**src/rtl/recur_seq_pkg.sv**
```systemverilog
// rtl/recur_seq_pkg.sv - shared types and seed table for the recurrence sequence generator
package recur_seq_pkg;

  typedef enum logic [1:0] {
    MODE_FIB   = 2'd0,
    MODE_LUCAS = 2'd1,
    MODE_TRIB  = 2'd2,
    MODE_PELL  = 2'd3
  } mode_e;

  typedef enum logic [1:0] {
    ST_IDLE = 2'd0,
    ST_RUN  = 2'd1,
    ST_DONE = 2'd2
  } state_e;

  // Seeds are at most 3, so two bits each; callers zero-extend to WIDTH (>= 2).
  typedef struct packed {
    logic [1:0] a;
    logic [1:0] b;
    logic [1:0] c;
  } seed_t;

  function automatic seed_t seed_of(input mode_e m);
    seed_t s;
    case (m)
      MODE_LUCAS: s = '{a: 2'd2, b: 2'd1, c: 2'd3};
      MODE_TRIB:  s = '{a: 2'd0, b: 2'd0, c: 2'd1};
      MODE_PELL:  s = '{a: 2'd0, b: 2'd1, c: 2'd2};
      default:    s = '{a: 2'd0, b: 2'd1, c: 2'd1};
    endcase
    return s;
  endfunction

endpackage

```
**src/rtl/recur_seq_gen_step.sv**
```systemverilog
// rtl/recur_seq_gen_step.sv - next-term adder for the selected recurrence
module recur_seq_step
  import recur_seq_pkg::*;
#(
  parameter int WIDTH = 32
) (
  input  logic [WIDTH-1:0] a,
  input  logic [WIDTH-1:0] b,
  input  logic [WIDTH-1:0] c,
  input  mode_e            mode,
  output logic [WIDTH-1:0] f,
  output logic             f_ovf
);

  // Two guard bits cover the worst case 3*(2^WIDTH-1).
  logic [WIDTH+1:0] sum;

  always_comb begin
    sum = '0;
    case (mode)
      MODE_TRIB: sum = {2'b00, a} + {2'b00, b} + {2'b00, c};
      MODE_PELL: sum = {1'b0, c, 1'b0} + {2'b00, b};
      default:   sum = {2'b00, b} + {2'b00, c};
    endcase
  end

  assign f     = sum[WIDTH-1:0];
  assign f_ovf = |sum[WIDTH+1:WIDTH];

endmodule

```
**src/rtl/recur_seq_gen.sv**
```systemverilog
// rtl/recur_seq_gen.sv - streams N terms of a selectable linear recurrence
module recur_seq_gen
  import recur_seq_pkg::*;
#(
  parameter int WIDTH = 32,
  parameter int CNT_W = 16,
  parameter bit WRAP  = 1'b0
) (
  input  logic             clk,
  input  logic             rst_n,
  input  logic             start,
  input  logic             stop,
  input  logic [1:0]       mode,
  input  logic [CNT_W-1:0] num_terms,
  output logic             out_valid,
  input  logic             out_ready,
  output logic [WIDTH-1:0] out_data,
  output logic [CNT_W-1:0] out_idx,
  output logic             out_last,
  output logic             busy,
  output logic             done,
  output logic             ovf
);

  state_e           state_q, state_d;
  mode_e            mode_q, mode_d;
  logic [WIDTH-1:0] a_q, a_d, b_q, b_d, c_q, c_d;
  logic             fa_q, fa_d, fb_q, fb_d, fc_q, fc_d;
  logic [CNT_W-1:0] idx_q, idx_d, num_q, num_d;
  logic             ovf_q, ovf_d;
  logic [WIDTH-1:0] f;
  logic             f_ovf;
  logic             hs;
  logic             last;
  seed_t            seed;

  recur_seq_step #(.WIDTH(WIDTH)) u_step (
    .a     (a_q),
    .b     (b_q),
    .c     (c_q),
    .mode  (mode_q),
    .f     (f),
    .f_ovf (f_ovf)
  );

  assign hs   = (state_q == ST_RUN) && out_ready;
  // Without wrapping, a flagged x(i+1) makes x(i) the final term.
  assign last = (state_q == ST_RUN) &&
                ((idx_q == num_q - CNT_W'(1)) || (!WRAP && fb_q));

  always_comb begin
    state_d = state_q;
    mode_d  = mode_q;
    a_d     = a_q;
    b_d     = b_q;
    c_d     = c_q;
    fa_d    = fa_q;
    fb_d    = fb_q;
    fc_d    = fc_q;
    idx_d   = idx_q;
    num_d   = num_q;
    ovf_d   = ovf_q;
    seed    = seed_of(mode_e'(mode));
    case (state_q)
      ST_IDLE: begin
        if (start) begin
          mode_d  = mode_e'(mode);
          num_d   = num_terms;
          idx_d   = '0;
          ovf_d   = 1'b0;
          a_d     = WIDTH'(seed.a);
          b_d     = WIDTH'(seed.b);
          c_d     = WIDTH'(seed.c);
          fa_d    = 1'b0;
          fb_d    = 1'b0;
          fc_d    = 1'b0;
          state_d = (num_terms == '0) ? ST_DONE : ST_RUN;
        end
      end
      ST_RUN: begin
        if (hs) begin
          a_d   = b_q;
          b_d   = c_q;
          c_d   = f;
          fa_d  = fb_q;
          fb_d  = fc_q;
          fc_d  = f_ovf;
          idx_d = idx_q + CNT_W'(1);
          if (WRAP ? fa_q : fb_q) ovf_d = 1'b1;
          if (last) state_d = ST_DONE;
        end
        if (stop) state_d = ST_DONE;
      end
      default: state_d = ST_IDLE;
    endcase
  end

  always_ff @(posedge clk) begin
    if (!rst_n) begin
      state_q <= ST_IDLE;
      mode_q  <= MODE_FIB;
      a_q     <= '0;
      b_q     <= '0;
      c_q     <= '0;
      fa_q    <= 1'b0;
      fb_q    <= 1'b0;
      fc_q    <= 1'b0;
      idx_q   <= '0;
      num_q   <= '0;
      ovf_q   <= 1'b0;
    end else begin
      state_q <= state_d;
      mode_q  <= mode_d;
      a_q     <= a_d;
      b_q     <= b_d;
      c_q     <= c_d;
      fa_q    <= fa_d;
      fb_q    <= fb_d;
      fc_q    <= fc_d;
      idx_q   <= idx_d;
      num_q   <= num_d;
      ovf_q   <= ovf_d;
    end
  end

  assign out_valid = (state_q == ST_RUN);
  assign out_data  = a_q;
  assign out_idx   = idx_q;
  assign out_last  = last;
  assign busy      = (state_q != ST_IDLE);
  assign done      = (state_q == ST_DONE);
  assign ovf       = ovf_q;

endmodule

```
**config.mk**
```make
export PLATFORM = ihp-sg13g2
export DESIGN_NAME = recur_seq_gen
export DESIGN_NICKNAME = d
export VERILOG_FILES = /design/src/rtl/recur_seq_pkg.sv /design/src/rtl/recur_seq_gen_step.sv /design/src/rtl/recur_seq_gen.sv
export SDC_FILE = /design/constraint.sdc
export NUM_CORES = 1
export LEC_CHECK = 0
export ABC_CLOCK_PERIOD_IN_PS = 6000
export BUFFER_PORTS_ARGS = -buffer_cell sg13g2_buf_2
export CORE_ASPECT_RATIO = 0.8
export CORE_UTILIZATION = 45
export DETAILED_ROUTE_END_ITERATION = 16
export GPL_TIMING_DRIVEN = 0
export PLACE_DENSITY = 0.72
export SYNTH_ARGS = -nofsm -noshare
export SYNTH_HDL_FRONTEND = slang
export SYNTH_SLANG_ARGS = --single-unit
```
**constraint.sdc**
```tcl
create_clock -name clk -period 6 [get_ports clk]
set_input_delay 0.9 -clock clk [delete_from_list [all_inputs] [get_ports clk]]
set_output_delay 0.9 -clock clk [all_outputs]
set_load 0.05 [all_outputs]
```
**ihp-sg13g2_excerpts/config.mk**
```make
# Excerpt of ihp-sg13g2/config.mk
# A value set with ?= is a default, which the design's own settings replace.
export DONT_USE_CELLS += \
sg13g2_lgcp_1 \
sg13g2_sighold \
sg13g2_slgcp_1 \
sg13g2_dfrbp_2
export IO_PLACER_V ?= Metal2
export IO_PLACER_H ?= Metal3
export MIN_ROUTING_LAYER    ?= Metal2
export MAX_ROUTING_LAYER    ?= Metal5
```
**ihp-sg13g2_excerpts/tech.lef**
```lef
# Excerpt of ihp-sg13g2/lef/sg13g2_tech.lef
LAYER Metal2
  TYPE ROUTING ;
  DIRECTION VERTICAL ;
  PITCH 0.48 ;
  WIDTH 0.20 ;
END Metal2
LAYER Metal3
  TYPE ROUTING ;
  DIRECTION HORIZONTAL ;
  PITCH 0.42 ;
  WIDTH 0.20 ;
END Metal3
LAYER Metal4
  TYPE ROUTING ;
  DIRECTION VERTICAL ;
  PITCH 0.48 ;
  WIDTH 0.20 ;
END Metal4
LAYER Metal5
  TYPE ROUTING ;
  DIRECTION HORIZONTAL ;
  PITCH 0.42 ;
  WIDTH 0.20 ;
END Metal5
# Excerpt of ihp-sg13g2/lef/sg13g2_stdcell.lef
SITE CoreSite
  CLASS CORE ;
  SIZE 0.48 BY 3.78 ;
END CoreSite
```
**ihp-sg13g2_excerpts/setRC.tcl**
```tcl
# Excerpt of ihp-sg13g2/setRC.tcl
# Resistance in kohm and capacitance in pF, per um of wire. Final timing uses extracted values instead.
set_layer_rc -layer Metal2 -resistance 2.53519E-03 -capacitance 1.69121E-04
set_layer_rc -layer Metal3 -resistance 1.54329E-03 -capacitance 1.82832E-04
set_layer_rc -layer Metal4 -resistance 6.31424E-04 -capacitance 1.66454E-04
set_layer_rc -layer Metal5 -resistance 6.84051E-04 -capacitance 8.57431E-05
set_wire_rc -signal -resistance 2.07259E-03 -capacitance 1.73072E-04
set_wire_rc -clock -resistance 2.48603E-03 -capacitance 1.44812E-04
```
**ihp-sg13g2_excerpts/cells.lib**
```liberty
/* Excerpt of the cell library that the flow read, with its values unchanged. Cells: for some kinds
   of gate, the type with the most total area after synthesis of run 1. It also covers part of the
   worst setup path after synthesis of run 1. Delay tables are given for some arcs of that path. Of
   an arc's conditions, only those that set its delay on the path are kept. Everything else is left
   out. */
/* ihp-sg13g2/lib/sg13g2_stdcell_typ_1p20V_25C.lib */
library (sg13g2_stdcell_typ_1p20V_25C) {
  delay_model : table_lookup;
  capacitive_load_unit (1,pf);
  leakage_power_unit : "1pW";
  time_unit : "1ns";
  voltage_unit : "1V";
  nom_temperature : 25;
  nom_voltage : 1.2;
  operating_conditions (sg13g2_stdcell_typ_1p20V_25C) {
    process : 1;
    temperature : 25;
    voltage : 1.2;
  }
  lu_table_template (TIMING_DELAY_7x7ds1) {
    variable_1 : input_net_transition;
    variable_2 : total_output_net_capacitance;
  }
  cell (sg13g2_a21oi_1) {
    area : 9.072;
    cell_leakage_power : 114.477;
    pin (Y) {
      direction : "output";
      function : "!((A1*A2)+B1)";
    }
    pin (A1) {
      direction : "input";
      capacitance : 0.00301392;
    }
    pin (A2) {
      direction : "input";
      capacitance : 0.00304949;
    }
    pin (B1) {
      direction : "input";
      capacitance : 0.00287829;
    }
  }
  cell (sg13g2_and4_1) {
    area : 14.5152;
    pin (X) {
      direction : "output";
      function : "(A*B*C*D)";
      timing () {
        related_pin : "B";
        timing_sense : positive_unate;
        timing_type : combinational;
        cell_rise (TIMING_DELAY_7x7ds1) {
          index_1 ("0.0186, 0.0966, 0.174, 0.3294, 0.6408, 1.263, 2.5074");
          index_2 ("0.001, 0.0234, 0.039, 0.0648, 0.108, 0.18, 0.3");
          values ( \
            "0.127583, 0.210797, 0.255763, 0.328406, 0.44857, 0.647727, 0.979931", \
            "0.157046, 0.240545, 0.285983, 0.35858, 0.478557, 0.678141, 1.0117", \
            "0.18056, 0.26552, 0.311143, 0.383898, 0.504006, 0.703886, 1.036", \
            "0.217087, 0.304998, 0.350972, 0.42413, 0.544678, 0.744496, 1.07682", \
            "0.270831, 0.3647, 0.411112, 0.48413, 0.604255, 0.804193, 1.13718", \
            "0.345623, 0.453648, 0.501508, 0.574126, 0.69408, 0.894551, 1.22651", \
            "0.453219, 0.583462, 0.636456, 0.712449, 0.833553, 1.03429, 1.36555" \
          );
        }
      }
    }
    pin (A) {
      direction : "input";
      capacitance : 0.00236977;
    }
    pin (B) {
      direction : "input";
      capacitance : 0.00249579;
    }
    pin (C) {
      direction : "input";
      capacitance : 0.00249119;
    }
    pin (D) {
      direction : "input";
      capacitance : 0.00249915;
    }
  }
  cell (sg13g2_buf_1) {
    area : 7.2576;
    cell_leakage_power : 110.317;
    pin (X) {
      direction : "output";
      function : "A";
    }
    pin (A) {
      direction : "input";
      capacitance : 0.00226339;
    }
  }
  cell (sg13g2_dfrbpq_1) {
    area : 48.9888;
    cell_leakage_power : 510.516;
    pin (Q) {
      direction : "output";
      function : "IQ";
    }
    pin (CLK) {
      direction : "input";
      capacitance : 0.00276968;
    }
    pin (D) {
      direction : "input";
      capacitance : 0.00141962;
    }
    pin (RESET_B) {
      direction : "input";
      capacitance : 0.00508666;
    }
    ff (IQ,IQN) {
      clear : "RESET_B'";
      clocked_on : "CLK";
      next_state : "D";
    }
  }
  cell (sg13g2_nand4_1) {
    area : 10.8864;
    pin (Y) {
      direction : "output";
      function : "!(A*B*C*D)";
      timing () {
        related_pin : "C";
        timing_sense : negative_unate;
        timing_type : combinational;
        cell_fall (TIMING_DELAY_7x7ds1) {
          index_1 ("0.0186, 0.0966, 0.174, 0.3294, 0.6408, 1.263, 2.5074");
          index_2 ("0.001, 0.0234, 0.039, 0.0648, 0.108, 0.18, 0.3");
          values ( \
            "0.0791897, 0.257114, 0.379621, 0.581898, 0.920276, 1.48483, 2.42468", \
            "0.10484, 0.287102, 0.410026, 0.612881, 0.951772, 1.51633, 2.45636", \
            "0.122763, 0.31317, 0.436788, 0.639716, 0.978718, 1.5433, 2.48382", \
            "0.149237, 0.359991, 0.487556, 0.692292, 1.03187, 1.59691, 2.53813", \
            "0.184844, 0.43981, 0.57861, 0.793643, 1.13878, 1.70466, 2.64554", \
            "0.231357, 0.56474, 0.728882, 0.968928, 1.3381, 1.91894, 2.86522", \
            "0.305536, 0.750595, 0.96008, 1.24848, 1.67121, 2.30329, 3.28792" \
          );
        }
      }
    }
    pin (A) {
      direction : "input";
      capacitance : 0.00287103;
    }
    pin (B) {
      direction : "input";
      capacitance : 0.00301034;
    }
    pin (C) {
      direction : "input";
      capacitance : 0.00302907;
    }
    pin (D) {
      direction : "input";
      capacitance : 0.00299934;
    }
  }
  cell (sg13g2_xnor2_1) {
    area : 14.5152;
    cell_leakage_power : 194.767;
    pin (Y) {
      direction : "output";
      function : "!(A^B)";
    }
    pin (A) {
      direction : "input";
      capacitance : 0.00562179;
    }
    pin (B) {
      direction : "input";
      capacitance : 0.00508831;
    }
  }
  cell (sg13g2_xor2_1) {
    area : 14.5152;
    pin (X) {
      direction : "output";
      function : "(A^B)";
      timing () {
        related_pin : "B";
        timing_sense : positive_unate;
        timing_type : combinational;
        when : "!A";
        cell_rise (TIMING_DELAY_7x7ds1) {
          index_1 ("0.0186, 0.0966, 0.174, 0.3294, 0.6408, 1.263, 2.5074");
          index_2 ("0.001, 0.0234, 0.039, 0.0648, 0.108, 0.18, 0.3");
          values ( \
            "0.0748588, 0.203347, 0.292217, 0.440351, 0.688996, 1.10486, 1.79748", \
            "0.106176, 0.236836, 0.326459, 0.474968, 0.723575, 1.1395, 1.83238", \
            "0.127468, 0.258204, 0.347816, 0.496313, 0.745252, 1.16054, 1.85355", \
            "0.158904, 0.289961, 0.379787, 0.528071, 0.776976, 1.1926, 1.8856", \
            "0.203132, 0.33678, 0.426962, 0.574869, 0.823816, 1.23898, 1.93141", \
            "0.26273, 0.40308, 0.493507, 0.641577, 0.890709, 1.30495, 1.99694", \
            "0.338786, 0.497061, 0.586137, 0.734581, 0.983348, 1.39776, 2.08997" \
          );
        }
      }
    }
    pin (A) {
      direction : "input";
      capacitance : 0.00574527;
    }
    pin (B) {
      direction : "input";
      capacitance : 0.00513561;
    }
  }
}
```
**Use of the excerpt's cells after synthesis of run 1**

Cells by type:

| cell type | number | total area (um2) |
|---|---|---|
| dfrbpq_1 | 135 | 6613.5 |
| xnor2_1 | 172 | 2496.6 |
| a21oi_1 | 201 | 1823.5 |
| buf_1 | 244 | 1770.9 |
| xor2_1 | 75 | 1088.6 |
| nand4_1 | 23 | 250.4 |
| and4_1 | 6 | 87.1 |
| types not in the excerpt (30) | 1255 | 11587.9 |
| total | 2111 | 25718.5 |

**Worst setup path after synthesis of run 1, arc by arc**

No wires, ideal clock.

- Path kind: flip-flop to flip-flop
- Clock arrival at the launching flip-flop: 0.0000 ns

Arc by arc:

| cell type | pins | transitions | input transition (ns) | load (pF) | arc delay (ns) | output arrival (ns) |
|---|---|---|---|---|---|---|
| dfrbpq_1 | CLK -> Q | rise -> rise | 0.0000 | 0.0587 | 0.3107 | 0.3107 |
| buf_8 | A -> X | rise -> rise | 0.2446 | 0.0243 | 0.1442 | 0.4549 |
| xor2_1 | B -> X | rise -> rise | 0.0361 | 0.0151 | 0.1632 | 0.6182 |
| nand3_1 | A -> Y | rise -> fall | 0.1518 | 0.0141 | 0.1752 | 0.7933 |
| o21ai_1 | A1 -> Y | fall -> rise | 0.1538 | 0.0087 | 0.1667 | 0.9600 |
| buf_8 | A -> X | rise -> rise | 0.1312 | 0.0334 | 0.1177 | 1.0778 |
| nor3_1 | B -> Y | rise -> fall | 0.0350 | 0.0033 | 0.0387 | 1.1165 |
| o21ai_1 | A1 -> Y | fall -> rise | 0.0420 | 0.0025 | 0.0862 | 1.2026 |
| and4_1 | B -> X | rise -> rise | 0.0656 | 0.0027 | 0.1515 | 1.3542 |
| buf_2 | A -> X | rise -> rise | 0.0380 | 0.0128 | 0.0835 | 1.4376 |
| xnor2_1 | B -> Y | rise -> fall | 0.0385 | 0.0104 | 0.0896 | 1.5272 |
| and4_1 | A -> X | fall -> fall | 0.0842 | 0.0026 | 0.0977 | 1.6249 |
| [2 not listed] | -- | -- | -- | -- | -- | -- |
| nor4_2 | B -> Y | fall -> rise | 0.0400 | 0.0088 | 0.1600 | 2.0725 |
| nor2_1 | A -> Y | rise -> fall | 0.1375 | 0.0115 | 0.0981 | 2.1707 |
| a221oi_1 | B2 -> Y | fall -> rise | 0.0679 | 0.0088 | 0.1960 | 2.3666 |
| nand4_1 | C -> Y | rise -> fall | 0.1801 | 0.0030 | 0.1412 | 2.5079 |
| a22oi_1 | A2 -> Y | fall -> rise | 0.0872 | 0.0087 | 0.1339 | 2.6418 |
| buf_8 | A -> X | rise -> rise | 0.1188 | 0.0186 | 0.1078 | 2.7496 |
| o21ai_1 | A1 -> Y | rise -> fall | 0.0276 | 0.0054 | 0.0683 | 2.8179 |
| or2_1 | B -> X | fall -> fall | 0.0522 | 0.0059 | 0.1141 | 2.9320 |
| a221oi_1 | B2 -> Y | fall -> rise | 0.0373 | 0.0088 | 0.1839 | 3.1159 |
| nand4_1 | A -> Y | rise -> fall | 0.1785 | 0.0029 | 0.1192 | 3.2351 |
| nand3_1 | C -> Y | fall -> rise | 0.0948 | 0.0031 | 0.0683 | 3.3034 |
| a221oi_1 | B2 -> Y | rise -> fall | 0.0474 | 0.0014 | 0.0629 | 3.3663 |

- Arrival: 3.3663 ns
- Required time: 5.8621 ns
- Slack: 2.4958 ns

==> flow_summary_export.csv, run 1 <==
group,metric,value,unit
sta,maxSlewHeadroom,0.814,
placed_design,dp_slack,1.29,ns
sta,fin_crit,4.81,ns
critical_path,r2r_setup_slack,1.19,ns
clock_network,clk_latency,0.37,ns
route,drc,0,
sta,drv_fanout,1,
cells_and_area,drive_above_1_share,0.0740,
clock_network,cts_htree_levels,5,
cells_and_area,final_nets,2533,
critical_path,crit_slowest_cell,"dfrbpq_1",
critical_path,r2r_start,"out_data[0]",
clock_network,cts-root-buf,"buf_8",
placed_design,dp_hpwl,54.8,mm
route,via_per_inst,6.24,
critical_path,start_kind,"flop",
placed_design,placed_area,28400,sq um
route,wl_metal3,32.9,mm
global_route,grt_max_degree,17,
synth,avgSynthCellArea,12.2,sq um
global_route,grt_pass1_vias,15176,
cells_and_area,syn_to_final_growth,16.3,%
critical_path,critPathBufInv,13,
global_route,grt_util_all_layers,0.116,
critical_path,critPathKind,"flop to flop",
critical_path,crit_start,"out_data[0]",
synth,synth.mux.area_fraction,0.00705,
cells_and_area,stdcell_area,29900,sq um
cells_and_area,final_util,0.530,
route,wire_per_inst,26.7,um
synth,synth_area_leader_cell,"dfrbpq_1",
sta,finalSetupViolCount,0,
critical_path,end_kind,"flop",
die,io_pins,76,
die,die_w,302,um
run_status,status,"finished, violations left",
synth,yosysMostFrequentCell,"buf_1",
synth,syn_area,25700,sq um
placed_design,port-buffer-count,74,
placed_design,gp_congestion,0.515,
route,ant_nets,0,
synth,synth-compound-area-share,0.205,
synth,yosys-top-cells-count,"buf_1 (244), nand2_1 (212), a21oi_1 (201)",
route,drt-metal2-wl,30.8,mm
sta,hold_violations,0,
critical_path,r2r_cells,32,
clock_network,post_cts_resize_count,0,
synth,yosys_warnings,1,
route,first_iter_violations,1250,
synth,postSynthCellCount,2111,
synth,yosys.area_share.simple,0.283,
die,dieHeight,249,um
sta,fmaxAchievable,208,MHz
synth,ys_top_cells_by_area,"dfrbpq_1 (26%), xnor2_1 (9.7%), a21oi_1 (7.1%)",
flow_run,maxCapViolations,0,
critical_path,slowest_delay,0.25,ns
synth,yosysSeqAreaShare,0.257,
sta,worst_pin_slew,0.466,ns
synth,synth_xor_area_frac,0.139,
die,taps,0,
run_status,violations,"fanout limit",
synth,synthDistinctLibCells,37,
sta,fin_crit_sh,0.801,
clock_network,numCtsBuffers,49,
pwr,total_power,2.70,mW
clock_network,post-cts-setup-buffers,0,
sta,finalClockSkew,0.00997,ns
synth,ys_ff_latch,135,
die,num_rows,56,
synth,synth_comb_area_leader,"simple AND/OR/NAND/NOR gates",
placed_design,dp_cells,2459,
pwr,cellLeakagePower,1790,nW
die,dieArea,75200,sq um
synth,synth_top_area_frac,0.257,
global_route,grt_pass1_wl,103,mm
worst_hold_path,min_path_type,"flop to flop",
global_route,antenna_found_initial,0,
clock_network,clk_pin_slew,0.03,ns
clock_network,cts_tree,"built",
clock_network,hold_buffers,0,
critical_path,crit_top_cell,"buf_2",
die,core,56500,sq um
critical_path,cp_top_family,"buffers and inverters",
critical_path,cp.arrival,5.03,ns
cells_and_area,n_antenna_cell,0,
critical_path,crit_required,6.23,ns
clock_network,clock_path_buffers,3,
cells_and_area,instances_no_fill,2515,
global_route,gr-total-overflow,0,
route,routed_wl,67.2,mm
clock_network,cts.sinks,135,
die,start_util,0.455,
synth,synthFlopType,"dfrbpq_1",
route,drtPass1Iterations,5,
sta,rsz0062_at_grt,"false",
critical_path,endpoint,"fc_q",
route,vias,15685,
critical_path,crit_cells,32,
route,metal4RoutedLength,3.38,mm
sta,fin_hold_ws,0.286,ns
sta,slew_violations,0,
pwr,peakVddDrop,3.26,mV
critical_path,worstReg2RegEnd,"fc_q",
sta,setup_ws,1.19,ns
pwr,p_per_area,90.4,nW/um^2
sta,tns,0,ns
critical_path,crit_fanout,8,
## worst register-to-register path, delay by kind of cell (launching register included)
family | cells | stage delay (ns)
compound gates | 11 | 1.59
flops | 1 | 0.25
xor+xnor | 1 | 0.21
simple gates | 7 | 0.99
buf+inv | 13 | 1.63
## final cells by class
class	count	area, sq um
clock buffer	49	1500
fill	3381	26600
multi-input combinational	1612	16300
timing repair buffer	214	1690
buffer	291	2410
clock inverter	7	38.1
tie	135	980
inverter	72	392
sequential	135	6610
## flip-flops by register name, summed over array words and instances (netlist names)
signal    flops
mode_q        2
ovf           1
b_q          32
out_data     32
fb_q          1
c_q          32
out_idx      16
num_q        16
state_q       2
fc_q          1
## power breakdown
group	switching, mW	total [mW]	internal, mW
Combinational	0.213	0.296	0.0831
Sequential	0.00579	1.25	1.24
Clock	0.368	1.16	0.794
## layout by cell type (no fill, tap or decap), drive strengths merged, types with 10 or more instances in the layout
cell type and n:
inv 79, nor3 61, a221oi 50, nand2 213
a21o 42, xor2 75, and3 22, or3 13
mux2 10, buf 554, nor2b 20, tiehi 135
o21ai 156, nand2b 24, nor2 201, nand4 23
nand3b 11, a21oi 205, nand3 123, a22oi 65
or2 32, xnor2 172, or4 11, nor4 25
and2 52, dfrbpq 135
## how the worst min path moves through the flow
stage	startpoint	endpoint	slack, ns	cells past startpoint
2_1_floorplan	fb_q	fb_q	0.28	2
3_3_place_gp	ovf	ovf	0.28	2
3_5_place_dp	ovf	ovf	0.28	2
4_1_cts	ovf	ovf	0.29	2
5_1_grt	ovf	ovf	0.31	2
6_report	ovf	ovf	0.29	2
## layer usage
metal	vias to the layer above	track usage	part of all wire
Metal2	7144	0.256	0.46
Metal1	7890	-	-
Metal5	-	0.0000461	0.0016
Metal4	25	0.00198	0.050
Metal3	626	0.208	0.49
## cells by family (layout without fill, tap and decap cells)
logic type / after synthesis / after routing
and+or+nand+nor: 837 / 837
AOI/OAI and AO/OA: 518 / 518
buffers and inverters: 363 / 633
xor gates and xnor gates: 247 / 247
DFF: 135 / 135
muxes: 10 / 10
other: 1 / 135
(Power assumes the default switching activity.)
==> run 2: changes to the inputs <==
ABC_CLOCK_PERIOD_IN_PS = 4200   (was 6000)
PLACE_DENSITY = 0.74   (was 0.72)
clock period = 4.2 ns   (was 6 ns; I/O delays follow)
==> run 2 against run 1 <==
Net effect: the run still ends with fanout limit unresolved; design area rose by 2.4%; non-clock buffer count rose by 61; cell count increased by 2.4%; sequential power up 42%; core utilization increased by 1.3 points; clock power grew 43%; global-route usage is 0.17 points higher.
==> flow_summary_export.csv, run 2 (synthesis results as in run 1) <==
group,metric,value,unit
placed_design,dp_slack,-0.528,ns
die,start_util,0.455,
critical_path,r2r_setup_slack,0.04,ns
critical_path,slowest_delay,0.28,ns
sta,worst_pin_slew,0.469,ns
die,dieArea,75200,sq um
placed_design,dp_cells,2459,
placed_design,port-buffer-count,74,
clock_network,clock_path_buffers,3,
cells_and_area,instances_no_fill,2576,
route,drtPass1Iterations,6,
run_status,violations,"fanout limit",
sta,hold_violations,0,
clock_network,clk_pin_slew,0.03,ns
flow_run,maxCapViolations,0,
die,num_rows,56,
critical_path,start_kind,"flop",
global_route,grt_pass1_wl,105,mm
sta,drv_fanout,1,
critical_path,crit_top_cell,"buf_2",
die,core,56500,sq um
cells_and_area,layout_common_cells,"buf_1 (430), nand2_1 (207), a21oi_1 (195)",
sta,finalClockSkew,0.0104,ns
cells_and_area,drive_above_1_share,0.0866,
clock_network,numCtsBuffers,49,
critical_path,r2r_cells,31,
worst_hold_path,min-delay-start,"ovf",
route,wire_per_inst,26.7,um
worst_hold_path,hold_path_depth,2,
critical_path,r2r_start,"out_data[0]",
clock_network,clk_latency,0.37,ns
critical_path,crit_fanout,7,
route,first_iter_violations,1374,
placed_design,dp_hpwl,54.7,mm
critical_path,cp.arrival,4.38,ns
die,io_pins,76,
pwr,total_power,3.87,mW
route,routed_wl,68.7,mm
clock_network,cts.sinks,135,
route,ant_nets,0,
sta,maxSlewHeadroom,0.813,
route,via_per_inst,6.30,
sta,tns,0,ns
die,die_w,302,um
cells_and_area,final_common_cell,"buf_1",
worst_hold_path,min_path_type,"flop to flop",
critical_path,critPathKind,"flop to flop",
placed_design,gp_congestion,0.519,
worst_hold_path,worst_hold_path.endpoint,"ovf",
run_status,status,"finished, violations left",
clock_network,cts-root-buf,"buf_8",
clock_network,cts_tree,"built",
critical_path,end_kind,"flop",
critical_path,crit_required,4.42,ns
cells_and_area,n_antenna_cell,0,
sta,fmaxAchievable,241,MHz
pwr,cellLeakagePower,1760,nW
global_route,grt_pass1_vias,15601,
sta,fin_crit,4.16,ns
global_route,antenna_found_initial,0,
clock_network,cts_htree_levels,5,
global_route,gr-total-overflow,0,
route,vias,16226,
cells_and_area,syn_to_final_growth,19.2,%
sta,setup_ws,0.0447,ns
sta,fin_crit_sh,0.989,
critical_path,crit_slowest_cell,"a221oi_1",
die,taps,0,
cells_and_area,final_nets,2594,
route,drc,0,
pwr,peakVddDrop,2.51,mV
sta,rsz0062_at_grt,"true",
global_route,grt_max_degree,17,
global_route,grt_util_all_layers,0.117,
sta,finalSetupViolCount,0,
die,dieHeight,249,um
sta,slew_violations,0,
critical_path,worstReg2RegEnd,"fc_q",
pwr,p_per_area,126,nW/um^2
==> run 2: cell types whose count changed in the layout (fill, tap and decap cells not counted), moves of 6 or more <==
| cell | change |
|---|---|
| a21oi_1 | -6 |
| a21oi_2 | +6 |
| buf_1 | +46 |
| buf_2 | +9 |
==> run 2: power by group <==
part	internal, mW	switching [mW]
Sequential	1.77	0.00895
Combinational	0.124	0.306
Clock	1.13	0.522
Total	3.03	0.837
==> run 2: worst max-delay path by stage <==
stage                          to         from  cells after the start
after floorplan              fc_q  out_data[7]                     25
after global placement       fc_q  out_data[0]                     28
after detailed placement     fc_q  out_data[0]                     31
after CTS                    fc_q       b_q[0]                     30
after global routing      c_q[31]  out_data[0]                     30
final                        fc_q  out_data[0]                     31
==> run 2: timing repair <==
item | CTS | global route
setup buffers | 35 | 32
hold buffers | 0 | 0
setup endpoints to repair | 7 | 9
resized for setup | 20 | 32
pin swaps | 22 | 37
==> run 2: through the flow <==
| step | utilization | hold WS (ns) | instance area, sq um |
|---|---|---|---|
| after CTS | 0.536 | 0.290 | 30300 |
| after global placement | 0.484 | 0.277 | 27400 |
| after detailed placement | 0.502 | 0.283 | 28400 |
| after global routing | 0.543 | 0.313 | 30700 |
| final | 0.543 | 0.291 | 30700 |
| after floorplan | - | 0.284 | 26700 |
==> run 2: cell type report <==
| class | count | area [sq um] |
|---|---|---|
| clock inverters | 7 | 38.1 |
| fillers | 3326 | 25800 |
| tie cells | 135 | 980 |
| inverters | 72 | 392 |
| multi-input cells | 1612 | 16400 |
| clock buffers | 49 | 1500 |
| repair buffers | 279 | 2350 |
| plain buffers | 287 | 2370 |
| flip-flops and latches | 135 | 6620 |
==> run 2: critical path: cells and delay by family (launching register included) <==
| kind | cells | cell delay (ns) |
|---|---|---|
| AND/OR/NAND/NOR | 8 | 0.89 |
| XOR/XNOR | 1 | 0.12 |
| AO/OA/AOI/OAI | 11 | 1.60 |
| flip-flops | 1 | 0.22 |
| buffers and inverters | 11 | 1.20 |
==> run 2: routing by layer <==
layer | share of wire | wire [um] | global-route usage | vias to the layer above
Metal5 | 0.0048 | 329 | 0.000645 | -
Metal4 | 0.061 | 4220 | 0.00491 | 27
Metal3 | 0.48 | 33000 | 0.208 | 774
Metal2 | 0.45 | 31200 | 0.260 | 7404
Metal1 | - | - | - | 8021
==> run 3: changes to the inputs <==
ABC_CLOCK_PERIOD_IN_PS = 3660   (was 4200)
PLACE_DENSITY = not set   (was 0.74)
clock period = 3.66 ns   (was 4.2 ns; I/O delays follow)
==> run 3 against run 2 <==
Net effect: the flow finishes with violations (fanout limit, setup timing); worst setup slack lost 0.63 ns; worst hold slack gained 0.019 ns; first-iteration DRC count shrank 3.0%; sequential power grew 15%; via count shrank 0.72%; die area is the same; cell count grew 1.8%; global-route usage grew 0.46 points; sequential share of layout area shrank 0.35 points; critical path type unchanged; largest cell class unchanged; highest routed layer unchanged.
==> flow_summary_export.csv, run 3 (synthesis results as in run 1) <==
group,metric,value,unit
global_route,grt_util_all_layers,0.122,
cells_and_area,fill_cells,3383,
critical_path,critPathKind,"flop to flop",
flow_run,maxCapViolations,0,
route,vias,16109,
route,wl_metal3,34.3,mm
clock_network,cts_htree_levels,5,
die,core,56500,sq um
route,metal4RoutedLength,3.61,mm
placed_design,port-buffer-count,74,
sta,fin_crit_sh,1.16,
cells_and_area,final_common_cell,"buf_1",
route,wire_per_inst,27.0,um
route,ant_nets,0,
die,dieHeight,249,um
run_status,violations,"fanout limit, setup timing",
critical_path,cp.arrival,4.48,ns
pwr,total_power,4.45,mW
sta,fmaxAchievable,236,MHz
critical_path,crit_slowest_cell,"a221oi_1",
critical_path,crit_required,3.89,ns
clock_network,cts.sinks,135,
critical_path,start_kind,"flop",
sta,worst_pin_slew,0.446,ns
die,dieArea,75200,sq um
sta,maxSlewHeadroom,0.822,
clock_network,clk_pin_slew,0.03,ns
die,taps,0,
global_route,antenna_found_initial,0,
clock_network,cts-root-buf,"buf_8",
global_route,gr-total-overflow,0,
run_status,status,"finished, violations left",
global_route,grt_pass1_vias,15910,
sta,finalSetupViolCount,10,
cells_and_area,drive_above_1_share,0.0995,
route,first_iter_violations,1333,
placed_design,gp_congestion,0.494,
sta,hold_violations,0,
route,drtPass1Iterations,5,
route,via_per_inst,6.14,
sta,fin_crit,4.25,ns
sta,drv_fanout,1,
die,die_w,302,um
critical_path,cp_top_family,"compound AO/OA/AOI/OAI gates",
placed_design,dp_hpwl,55.3,mm
clock_network,numCtsBuffers,49,
cells_and_area,final_nets,2641,
sta,rsz0062_at_grt,"true",
die,num_rows,56,
clock_network,hold_buffers,0,
route,drt-metal2-wl,32.6,mm
critical_path,slowest_delay,0.32,ns
clock_network,clk_latency,0.38,ns
clock_network,cts_tree,"built",
worst_hold_path,min_path_type,"flop to flop",
die,io_pins,76,
global_route,grt_pass1_wl,108,mm
global_route,grt_max_degree,17,
sta,slew_violations,0,
cells_and_area,n_antenna_cell,0,
die,start_util,0.455,
sta,finalClockSkew,0.00720,ns
sta,setup_ws,-0.586,ns
critical_path,critPathBufInv,10,
pwr,cellLeakagePower,1720,nW
route,routed_wl,70.7,mm
critical_path,end_kind,"flop",
cells_and_area,syn_to_final_growth,21.2,%
cells_and_area,layout_common_cells,"buf_1 (464), nand2_1 (207), nor2_1 (191)",
critical_path,crit_fanout,8,
route,drc,0,
pwr,p_per_area,143,nW/um^2
clock_network,clock_path_buffers,3,
placed_design,dp_slack,-1.12,ns
pwr,peakVddDrop,13.4,mV
[run 3: changes by cell type in the layout (fill, tap and decap cells not counted), sizes merged]
| cell | before | now |
|---|---|---|
| buf | 615 | 662 |
[run 3: final timing paths]
check        startpoint       to  slack [ns]  cells after the start
min                 ovf      ovf        0.31                      2
min reg2reg         ovf      ovf        0.31                      2
max              b_q[7]  c_q[29]       -0.59                     29
max reg2reg      b_q[7]  c_q[29]       -0.59                     29
[run 3: final cells by class]
| cell class | instances | area, sq um | area share |
|---|---|---|---|
| multi-input cells | 1612 | 16500 | 0.530 |
| flip-flops and latches | 135 | 6620 | 0.212 |
| repair buffers | 334 | 2790 | 0.0895 |
| plain buffers | 279 | 2320 | 0.0743 |
| clock buffers | 49 | 1500 | 0.0483 |
| tie cells | 135 | 980 | 0.0314 |
| inverters | 72 | 392 | 0.0126 |
| clock inverters | 7 | 38.1 | 0.00122 |
[run 3: routing by layer]
metal,track usage,vias to the layer above,share of wire
Metal1,-,8116,-
Metal2,0.269,7318,0.46
Metal3,0.219,661,0.49
Metal4,0.00282,14,0.051
Metal5,0.000507,-,0.0016
[run 3: through the flow]
stage          cells   util  hold WS [ns]  instance area, sq um  TNS (ns)
3_3_place_gp    2319  0.484         0.301                 27400     -2.32
4_1_cts         2609  0.546         0.314                 30800     -2.33
3_5_place_dp    2459  0.502         0.300                 28400     -6.78
2_1_floorplan   2245      -         0.284                 26700         0
6_report        2623  0.552         0.310                 31200     -3.42
5_1_grt         2623  0.552         0.321                 31200     -5.75
[run 3: what timing repair did]
action	4_1_cts	5_1_grt
pin swaps	62	70
endpoints found under the setup margin	12	17
hold endpoints to repair	0	0
gates resized for setup	52	43
setup buffers	101	40
[run 3: worst reg2reg max path, delay by kind of cell (launching register included)]
family          cells  stage delay, ns
buf+inv            10            1.08
flops               1            0.21
xor+xnor            2            0.37
compound gates     10            1.52
mux                 1            0.17
simple gates        6            0.77
[run 3: where the power goes]
| part | total (mW) | internal (mW) | switching [mW] |
|---|---|---|---|
| Combinational | 0.492 | 0.136 | 0.355 |
| Clock | 1.91 | 1.30 | 0.607 |
| Sequential | 2.04 | 2.03 | 0.0109 |
| Total | 4.45 | 3.47 | 0.973 |
